<file path="src/rtl/audio_pkg.sv">
// audio_pkg: shared audio constants and the sample-to-I2S word conversion.
package audio_pkg;
  localparam int CLOCK_FREQ   = 50_000_000;
  localparam int AUDIO_FREQ   = 50_000;
  localparam int AUDIO_WORD_W = 16;
  localparam int SAMPLE_W     = 8;

  // Offset-binary to two's complement (flip MSB), left-justified in the word.
  function automatic logic [AUDIO_WORD_W-1:0] to_i2s_word(input logic [SAMPLE_W-1:0] s);
    return {~s[SAMPLE_W-1], s[SAMPLE_W-2:0], {(AUDIO_WORD_W-SAMPLE_W){1'b0}}};
  endfunction
endpackage

</file>
<file path="src/rtl/sample_fifo.sv">
// sample_fifo: synchronous FIFO; push is ignored when full, pop is ignored when empty.
module sample_fifo #(
  parameter int DEPTH = 4,
  parameter int W     = 8
) (
  input  logic                     clock,
  input  logic                     reset_n,
  input  logic                     i_push,
  input  logic                     i_pop,
  input  logic [W-1:0]             i_data,
  output logic [W-1:0]             o_data,
  output logic                     o_full,
  output logic                     o_empty,
  output logic [$clog2(DEPTH):0]   o_level
);
  localparam int AW = $clog2(DEPTH);
  localparam int LW = AW + 1;
  logic [W-1:0]  r_mem [DEPTH];
  logic [AW-1:0] r_wr, r_rd;
  logic [LW-1:0] r_level;
  logic          w_push, w_pop;
  assign w_push  = i_push && !o_full;
  assign w_pop   = i_pop && !o_empty;
  assign o_full  = r_level == LW'(DEPTH);
  assign o_empty = r_level == '0;
  assign o_level = r_level;
  assign o_data  = r_mem[r_rd];
  always_ff @(posedge clock or negedge reset_n)
    if (!reset_n) begin
      r_wr    <= '0;
      r_rd    <= '0;
      r_level <= '0;
    end else begin
      if (w_push) r_wr <= r_wr + 1'b1;
      if (w_pop) r_rd <= r_rd + 1'b1;
      r_level <= r_level + LW'(w_push) - LW'(w_pop);
    end
  always_ff @(posedge clock)
    if (w_push) r_mem[r_wr] <= i_data;
endmodule

</file>
<file path="src/rtl/audio_i2s_tx.sv">
// audio_i2s_tx: mono I2S transmitter; FIFO-buffered 8-bit samples sent as
// left-justified 16-bit words on both channels, one sample per frame.
module audio_i2s_tx
  import audio_pkg::*;
#(
  parameter int BCLK_HALF  = 10,
  parameter int SLOT_BITS  = 25,
  parameter int FIFO_DEPTH = 4
) (
  input  logic                          clock,
  input  logic                          reset_n,
  input  logic [SAMPLE_W-1:0]           sample,
  input  logic                          sample_valid,
  output logic                          sample_ready,
  output logic                          bclk,
  output logic                          lrclk,
  output logic                          sdata,
  output logic [7:0]                    underrun_count,
  output logic [$clog2(FIFO_DEPTH):0]   fifo_level
);
  localparam int CW = $clog2(BCLK_HALF);
  localparam int BW = $clog2(2 * SLOT_BITS);
  localparam int WW = $clog2(AUDIO_WORD_W);
  logic [CW-1:0]           r_cnt;
  logic [BW-1:0]           r_bit_idx;
  logic [AUDIO_WORD_W-1:0] r_word;
  logic [7:0]              r_underrun;
  logic                    r_bclk, r_lrclk, r_sdata;
  logic                    w_tick, w_fall, w_load, w_full, w_empty, w_bit;
  logic [BW-1:0]           w_bit_next, w_pos;
  logic [WW-1:0]           w_sel;
  logic [SAMPLE_W-1:0]     w_head;
  sample_fifo #(.DEPTH(FIFO_DEPTH), .W(SAMPLE_W)) u_fifo (
    .clock   (clock),
    .reset_n (reset_n),
    .i_push  (sample_valid),
    .i_pop   (w_load),
    .i_data  (sample),
    .o_data  (w_head),
    .o_full  (w_full),
    .o_empty (w_empty),
    .o_level (fifo_level)
  );
  assign w_tick     = r_cnt == CW'(BCLK_HALF - 1);
  assign w_fall     = w_tick && r_bclk;
  assign w_bit_next = (r_bit_idx == BW'(2 * SLOT_BITS - 1)) ? '0 : r_bit_idx + 1'b1;
  assign w_load     = w_fall && w_bit_next == '0;
  assign w_pos      = (w_bit_next >= BW'(SLOT_BITS)) ? w_bit_next - BW'(SLOT_BITS) : w_bit_next;
  assign w_sel      = WW'(AUDIO_WORD_W - int'(w_pos));
  // Position 0 is the I2S one-bit delay; positions past the word pad with zeros.
  assign w_bit      = (w_pos == '0 || w_pos > BW'(AUDIO_WORD_W)) ? 1'b0 : r_word[w_sel];
  always_ff @(posedge clock or negedge reset_n)
    if (!reset_n) begin
      r_cnt      <= '0;
      r_bclk     <= 1'b0;
      r_bit_idx  <= BW'(2 * SLOT_BITS - 1);
      r_lrclk    <= 1'b1;
      r_sdata    <= 1'b0;
      r_word     <= '0;
      r_underrun <= '0;
    end else begin
      r_cnt  <= w_tick ? '0 : r_cnt + 1'b1;
      r_bclk <= w_tick ? ~r_bclk : r_bclk;
      if (w_fall) begin
        r_bit_idx <= w_bit_next;
        r_lrclk   <= w_bit_next >= BW'(SLOT_BITS);
        r_sdata   <= w_bit;
      end
      if (w_load) r_word <= w_empty ? '0 : to_i2s_word(w_head);
      if (w_load && w_empty && r_underrun != 8'hFF) r_underrun <= r_underrun + 1'b1;
    end
  assign sample_ready   = !w_full;
  assign bclk           = r_bclk;
  assign lrclk          = r_lrclk;
  assign sdata          = r_sdata;
  assign underrun_count = r_underrun;
endmodule

</file>
<file path="config.mk">
export PLATFORM = ihp-sg13g2
export DESIGN_NAME = audio_i2s_tx
export DESIGN_NICKNAME = d
export VERILOG_FILES = /design/src/rtl/audio_pkg.sv /design/src/rtl/sample_fifo.sv /design/src/rtl/audio_i2s_tx.sv
export SDC_FILE = /design/constraint.sdc
export NUM_CORES = 1
export LEC_CHECK = 0
export BUFFER_PORTS_ARGS = -buffer_cell sg13g2_buf_2
export CORE_UTILIZATION = 59
export CTS_CLUSTER_DIAMETER = 150
export DETAILED_ROUTE_END_ITERATION = 6
export PLACE_DENSITY_LB_ADDON = 0.3
export SYNTH_ARGS = -nofsm -noshare
export SYNTH_HDL_FRONTEND = slang
export SYNTH_SLANG_ARGS = --single-unit
</file>
<file path="constraint.sdc">
create_clock -name clock -period 2.1 [get_ports clock]
set_input_delay 0.21 -clock clock [delete_from_list [all_inputs] [get_ports clock]]
set_output_delay 0.21 -clock clock [all_outputs]
set_load 0.05 [all_outputs]
</file>
==> results.cfg, run 1 <==
[status]
outcome = finished with violations
violations = max-fanout violations

[sta]
rsz0062_at_grt = false
setup_viol = 0
finalClockSkew_ps = 4.46
slew_viol_final = 0
min_period_ps = 1730
final-hold-violation-count = 0
final.period_utilization = 0.825
drv_fanout = 1
setup_tns_ps = 0
fmaxAchievable_mhz = 577
worst_pin_slew_ps = 424
max_slew_margin = 0.831

[setup_path]
cp_slowest_cell = nand3b_1
cp-start-kind = flip-flop
path_max_fanout = 7
crit_family = simple AND/OR/NAND/NOR gates
critPathKind = reg2reg
r2r-start = r_bit_idx[1]$_DFFE_PN0P_
cp.depth = 8
cp_common_cell = nand3b_1
r2r_slack_ps = 370
rr_worst_depth = 8
end_kind = flip-flop
crit_required_ps = 2300
r2r_end = underrun_count[4]$_DFFE_PN0P_
cp_num_buf_inv = 1
cp_cell_sequence = buf_1 > and3_1 > a22oi_1 > o21ai_1 > nand3b_1 > nand3b_1 > nor3_1 > xnor2_1
arrival_ps = 1930
slowest_delay_ps = 310

[floorplanning]
io_pins = 26
taps = 0
die_h_um = 137
fp.dieArea_sq_um = 18800
die_w_um = 137
initial_utilization = 0.615
core_area_sq_um = 10000
rows = 26

[power]
peakVddDrop_mv = 10.2
powerDensity_nw_per_um2 = 618
leakage_uw = 0.237

[clock_network]
cts_tree = done
cts_setup_buffers = 0
clk_latency_ps = 330
cts_buffers = 17
clockRootBuffer = buf_4
cts_htree_levels = 4
cts_hold_buffers = 0
cts.path.max_buffers = 2
numClockSinks = 68
clk_pin_slew_ps = 30
cts_resized = 0

[placement]
placed_cell_area_sq_um = 6520
gp_congestion = 0.455
place_hpwl_mm = 6.38
io_buffers = 25

[layout]
regArea_sq_um = 3330
stdcell_area_sq_um = 6970
n_antenna_cell = 0
fillCellCount = 438
areaGrowthSynthToFinish_pct = 13.5
drive_above_1_share = 0.124
multi_input_area_sq_um = 2480
nets = 389

[route]
ant_nets = 0
first_iter_violations = 74
drt_wl_total_mm = 8.69
vias_per_cell = 5.86
routed-via-count = 2274
drc_errors = 0
drtPass1Iterations = 4
wl_per_cell_um = 22.4

[grt]
grt_pass1_vias = 2403
grt_usage = 0.0678
antenna_found_initial = 0
grt_overflow = 0
grt_pass1_wl_mm = 14.6
grt_max_degree = 17

[logic_synthesis]
yosys_register_bits = 68
yosysUniqueCellTypes = 32
synth_cells = 300
avgSynthCellArea_sq_um = 20.5
yosysWarnings = 1
synth_ff_type = dfrbpq_1
ys_seq_area_frac = 0.542
netlist_area_sq_um = 6150

[flow_run]
cap_violations = 0

[hold_path]
min_path_type = in2async
power breakdown:
| part | total, uW | switching, uW | internal [uW] |
|---|---|---|---|
| clock | 950 | 360 | 590 |
| combinational | 810 | 348 | 462 |
| sequential | 2550 | 185 | 2360 |
| total | 4310 | 894 | 3410 |
cell usage in the layout, fill, tap and decap left out, drive strengths merged, types with 3 or more instances in the layout:
master   n
dfrbpq  68
buf     63
mux2    35
tiehi   32
inv     30
nand2   27
o21ai   24
nor2    13
nor3    13
xnor2   12
nor2b    9
mux4     8
a22oi    6
a21oi    6
nand3b   6
nand3    5
nand2b   5
a221oi   5
xor2     5
a21o     4
nor4     4
and2     3
and3     3
metal layers:
metal,global-route usage,wire length [um]
Metal2,0.182,5110
Metal3,0.100,3440
Metal4,0,142
Metal5,0,0
cell families after synthesis:
family / Yosys count / share of synthesized area
mux: 43 / 0.153
compound gates: 45 / 0.0749
xor+xnor: 17 / 0.0401
flops: 68 / 0.542
other cells: 1 / 0.00118
simple gates: 90 / 0.135
buf+inv: 36 / 0.0540
worst reg2reg max path, delay by kind of cell, from the launching register on:
family / cells / stage delay (ps)
AND/OR/NAND/NOR: 4 / 840
buffers and inverters: 1 / 140
flip-flops: 1 / 210
XOR/XNOR: 1 / 120
AO/OA/AOI/OAI: 2 / 300
final cells by class:
cell class                 count  share of cell area
clock buffer                  17              0.0562
clock inverter                12             0.00937
inverter                      18              0.0140
multi-input combinational    195               0.355
sequential                    68               0.478
tie                           32              0.0333
timing repair buffer          46              0.0544
state kept, by name (all words and copies together) (netlist names):
| register | flops |
|---|---|
| bclk | 1 |
| lrclk | 1 |
| r_bit_idx | 6 |
| r_cnt | 4 |
| r_word | 8 |
| sdata | 1 |
| u_fifo.o_level | 3 |
| u_fifo.r_mem | 32 |
| u_fifo.r_rd | 2 |
| u_fifo.r_wr | 2 |
| underrun_count | 8 |
stage by stage:
step / setup WS (ps) / power, uW / hold WS, ps / util / cells
floorplan: 495 / 3170 / 261 / - / 331
global placement: 452 / 3350 / 271 / 0.652 / 359
detailed placement: 377 / 3380 / 277 / 0.652 / 359
CTS: 366 / 4340 / 41.5 / 0.697 / 388
global route: 162 / 4490 / 34.9 / 0.697 / 388
finish: 367 / 4310 / 60.5 / 0.697 / 388
worst max path at each step:
| stage | start | to | slack [ps] |
|---|---|---|---|
| 3_3_place_gp | r_bit_idx[1]$_DFFE_PN0P_ | underrun_count[4]$_DFFE_PN0P_ | 450 |
| 5_1_grt | r_bit_idx[1]$_DFFE_PN0P_ | underrun_count[4]$_DFFE_PN0P_ | 160 |
| 3_5_place_dp | r_bit_idx[1]$_DFFE_PN0P_ | underrun_count[4]$_DFFE_PN0P_ | 380 |
| 2_1_floorplan | u_fifo.o_level[0]$_DFF_PN0_ | u_fifo.r_mem[1][0]$_DFFE_PP_ | 490 |
| 4_1_cts | r_bit_idx[1]$_DFFE_PN0P_ | underrun_count[4]$_DFFE_PN0P_ | 370 |
| 6_report | r_bit_idx[1]$_DFFE_PN0P_ | underrun_count[4]$_DFFE_PN0P_ | 370 |
synth_stat cells (4+ instances only):
cell type / number / area, sq um
nand2b_1: 5 / 45.4
buf_1: 11 / 79.8
xnor2_1: 12 / 174
a22oi_1: 6 / 65.1
nor3_1: 10 / 90.7
mux4_1: 8 / 305
xor2_1: 5 / 72.6
nor2b_1: 7 / 63.5
nor2_1: 13 / 94.3
a221oi_1: 5 / 72.6
inv_1: 18 / 98.0
a21oi_1: 6 / 54.4
o21ai_1: 24 / 218
a21o_1: 4 / 50.8
nand2_1: 27 / 196
mux2_1: 35 / 635
nand3b_1: 6 / 76.2
dfrbpq_1: 68 / 3330
nand3_1: 5 / 45.4
(Power assumes the default switching activity.)
==> run 2, diff against run 1 <==
Settings changed: ABC_AREA from default to 1.
Clock period 2.1 ns to 1.6 ns, I/O delays scaled along.
==> run 2 against run 1 <==
  * The run ends with max-fanout violations, negative setup slack unresolved
  * Sequential share of layout area down 2.7 points
  * Worst setup slack got worse by 390 ps
  * Hold slack lost 13 ps
  * Cell area grew 6.2%
  * Cell count rose by 36%
  * Flip-flop and latch count unchanged
  * Critical path type unchanged
==> results.cfg, run 2 <==
[setup_path]
cp-start-kind = flip-flop
arrival_ps = 1830
slowest_delay_ps = 210
path_max_fanout = 4
crit_family = simple AND/OR/NAND/NOR gates
cp_common_cell = nand2_2
cp_slowest_cell = dfrbpq_2
cp_cell_sequence = inv_4 > nor2_2 > nand3_1 > buf_1 > nand2_2 > inv_2 > nor2_2 > nand4_1 > nor2_2 > nand2_2 > o21ai_1 > and2_2 > nand2_2 > nand2_2 > nand2_2 > nand2_2
crit_required_ps = 1810
end_kind = flip-flop
critPathKind = reg2reg
cp_num_buf_inv = 3

[sta]
final.period_utilization = 1.01
worst_pin_slew_ps = 357
final-hold-violation-count = 0
fmaxAchievable_mhz = 617
max_slew_margin = 0.858
finalClockSkew_ps = 4.99
rsz0062_at_grt = true
drv_fanout = 1
setup_viol = 1
min_period_ps = 1620
setup_tns_ps = -21.2
layout_setup_ws_ps = -21.2
slew_viol_final = 0

[layout]
final_cell_mix = nand2_1, inv_1, o21ai_1
nets = 529
drive_above_1_share = 0.153
largest_register_ffs = 32
final_cells = 528
stdcell_area_sq_um = 7410
regMostFlops = u_fifo.r_mem
final_common_cell = nand2_1
areaGrowthSynthToFinish_pct = 21.7
n_antenna_cell = 0

[power]
p_total_uw = 5580
leakage_uw = 0.205
netSwitchingPower_uw = 1340
p_sw_frac = 0.240
powerDensity_nw_per_um2 = 753
pwr-share-comb = 0.190
peakVddDrop_mv = 10.9
p_int_uw = 4240
p_clk_frac = 0.224
seq_power_share = 0.586

[placement]
gp_congestion = 0.454
placed_cell_area_sq_um = 6680
place_hpwl_mm = 7.26
dp.cells = 474
io_buffers = 25

[clock_network]
cts.path.max_buffers = 2
clk_pin_slew_ps = 30
cts_tree = done
cts_buffers = 17
cts_htree_levels = 4
clk_latency_ps = 330
numClockSinks = 68
cts_hold_buffers = 0
clockRootBuffer = buf_4

[floorplanning]
die_w_um = 137
fp.dieArea_sq_um = 18700
taps = 0
initial_utilization = 0.612
io_pins = 26
die_h_um = 137
rows = 26
core_area_sq_um = 9950

[grt]
antenna_found_initial = 0
grt_pass1_wl_mm = 15.9
grt_max_degree = 17
grt_pass1_vias = 2804
grt_overflow = 0
grt_usage = 0.0768

[status]
violations = max-fanout violations, negative setup slack
outcome = finished with violations

[logic_synthesis]
netlist_top_cells_count = nand2_1, dfrbpq_1, o21ai_1, inv_1, a21oi_1
synth.most_common_cell = nand2_1
synth_area_leaders = dfrbpq_1, nand2_1, o21ai_1
yosys.area.top_type_share = 0.547
yosysUniqueCellTypes = 22
synth_cells = 401
yosys_register_bits = 68
avgSynthCellArea_sq_um = 15.2
netlist_area_sq_um = 6090
synth_ff_type = dfrbpq_1
ys_seq_area_frac = 0.547
yosysWarnings = 1
synth_top_area_cell = dfrbpq_1

[route]
drc_errors = 0
drtPass1Iterations = 4
ant_nets = 0
drt_wl_total_mm = 10.2
routed-via-count = 2977
first_iter_violations = 197
vias_per_cell = 5.64
wl_per_cell_um = 19.2

[flow_run]
cap_violations = 0

[hold_path]
min_path_type = in2reg
-- run 2: layout make-up --
| type | instances | area, sq um |
|---|---|---|
| tie | 32 | 232 |
| clock inverter | 12 | 65.3 |
| sequential | 68 | 3340 |
| clock buffer | 17 | 392 |
| timing repair buffer | 77 | 640 |
| multi-input combinational | 264 | 2420 |
| inverter | 58 | 323 |
| fill | 436 | 2540 |
-- run 2: metal layers --
metal,global-route usage,vias up,routed length (um)
Metal3,0.114,90,4080
Metal1,-,1551,-
Metal2,0.203,1336,5530
Metal4,0,0,537
Metal5,0,-,0
-- run 2: worst paths after layout --
check                                         startpoint                     endpoint  slack, ps  cells past startpoint
worst min-delay path                        sample_valid   u_fifo.r_wr[0]$_DFFE_PN0P_         50                      3
max in group asynchronous                        reset_n        r_word[9]$_DFFE_PN0P_       1070                      3
min in group asynchronous                        reset_n            lrclk$_DFFE_PN1P_         80                      1
worst max-delay path            r_bit_idx[1]$_DFFE_PN0P_  u_fifo.o_level[2]$_DFF_PN0_        -20                     16
worst min register to register    r_word[15]$_DFFE_PN0P_       r_word[15]$_DFFE_PN0P_        290                      2
worst max register to register  r_bit_idx[1]$_DFFE_PN0P_  u_fifo.o_level[2]$_DFF_PN0_        -20                     16
-- run 2: power groups by stage --
stage	sequential [uW]	combinational (uW)	clock [uW]
final	3270	1060	1250
after global routing	3320	1200	1350
after CTS	3270	1050	1280
after detailed placement	3290	1040	0
after global placement	3280	1000	0
after floorplan	3320	709	0
-- run 2: cell families (layout without fill, tap and decap cells) --
| logic type | Yosys count | count (layout) | synth area share |
|---|---|---|---|
| buffers and inverters | 68 | 164 | 0.0647 |
| AOI/OAI and AO/OA | 92 | 92 | 0.137 |
| other | 1 | 32 | 0.00119 |
| DFF | 68 | 68 | 0.547 |
| and+or+nand+nor | 153 | 153 | 0.205 |
| xor gates and xnor gates | 19 | 19 | 0.0453 |
-- run 2: timing repair --
item / in CTS / in global routing
resized for setup: 4 / 15
pin swaps: 2 / 16
setup buffers: 2 / 23
endpoints found under the setup margin: 2 / 14
-- run 2: metrics by stage --
| step | utilization | worst slack (ps) | hold WS, ps |
|---|---|---|---|
| 6_report | 0.744 | -21.2 | 47.5 |
| 2_1_floorplan | - | -16.1 | 257 |
| 5_1_grt | 0.744 | -114 | 47.5 |
| 4_1_cts | 0.719 | 3.79 | 41.2 |
| 3_3_place_gp | 0.671 | 38.1 | 274 |
| 3_5_place_dp | 0.671 | -66.7 | 280 |
-- run 2: worst register-to-register path: stages, from the launching register on --
cell      delay (ps)
dfrbpq_2         210
inv_4             30
nor2_2           100
nand3_1          140
buf_1            110
nand2_2           50
inv_2             50
nor2_2            80
nand4_1          170
nor2_2           100
nand2_2           80
o21ai_1           60
and2_2           150
nand2_2           60
nand2_2           40
nand2_2           50
nand2_2           30
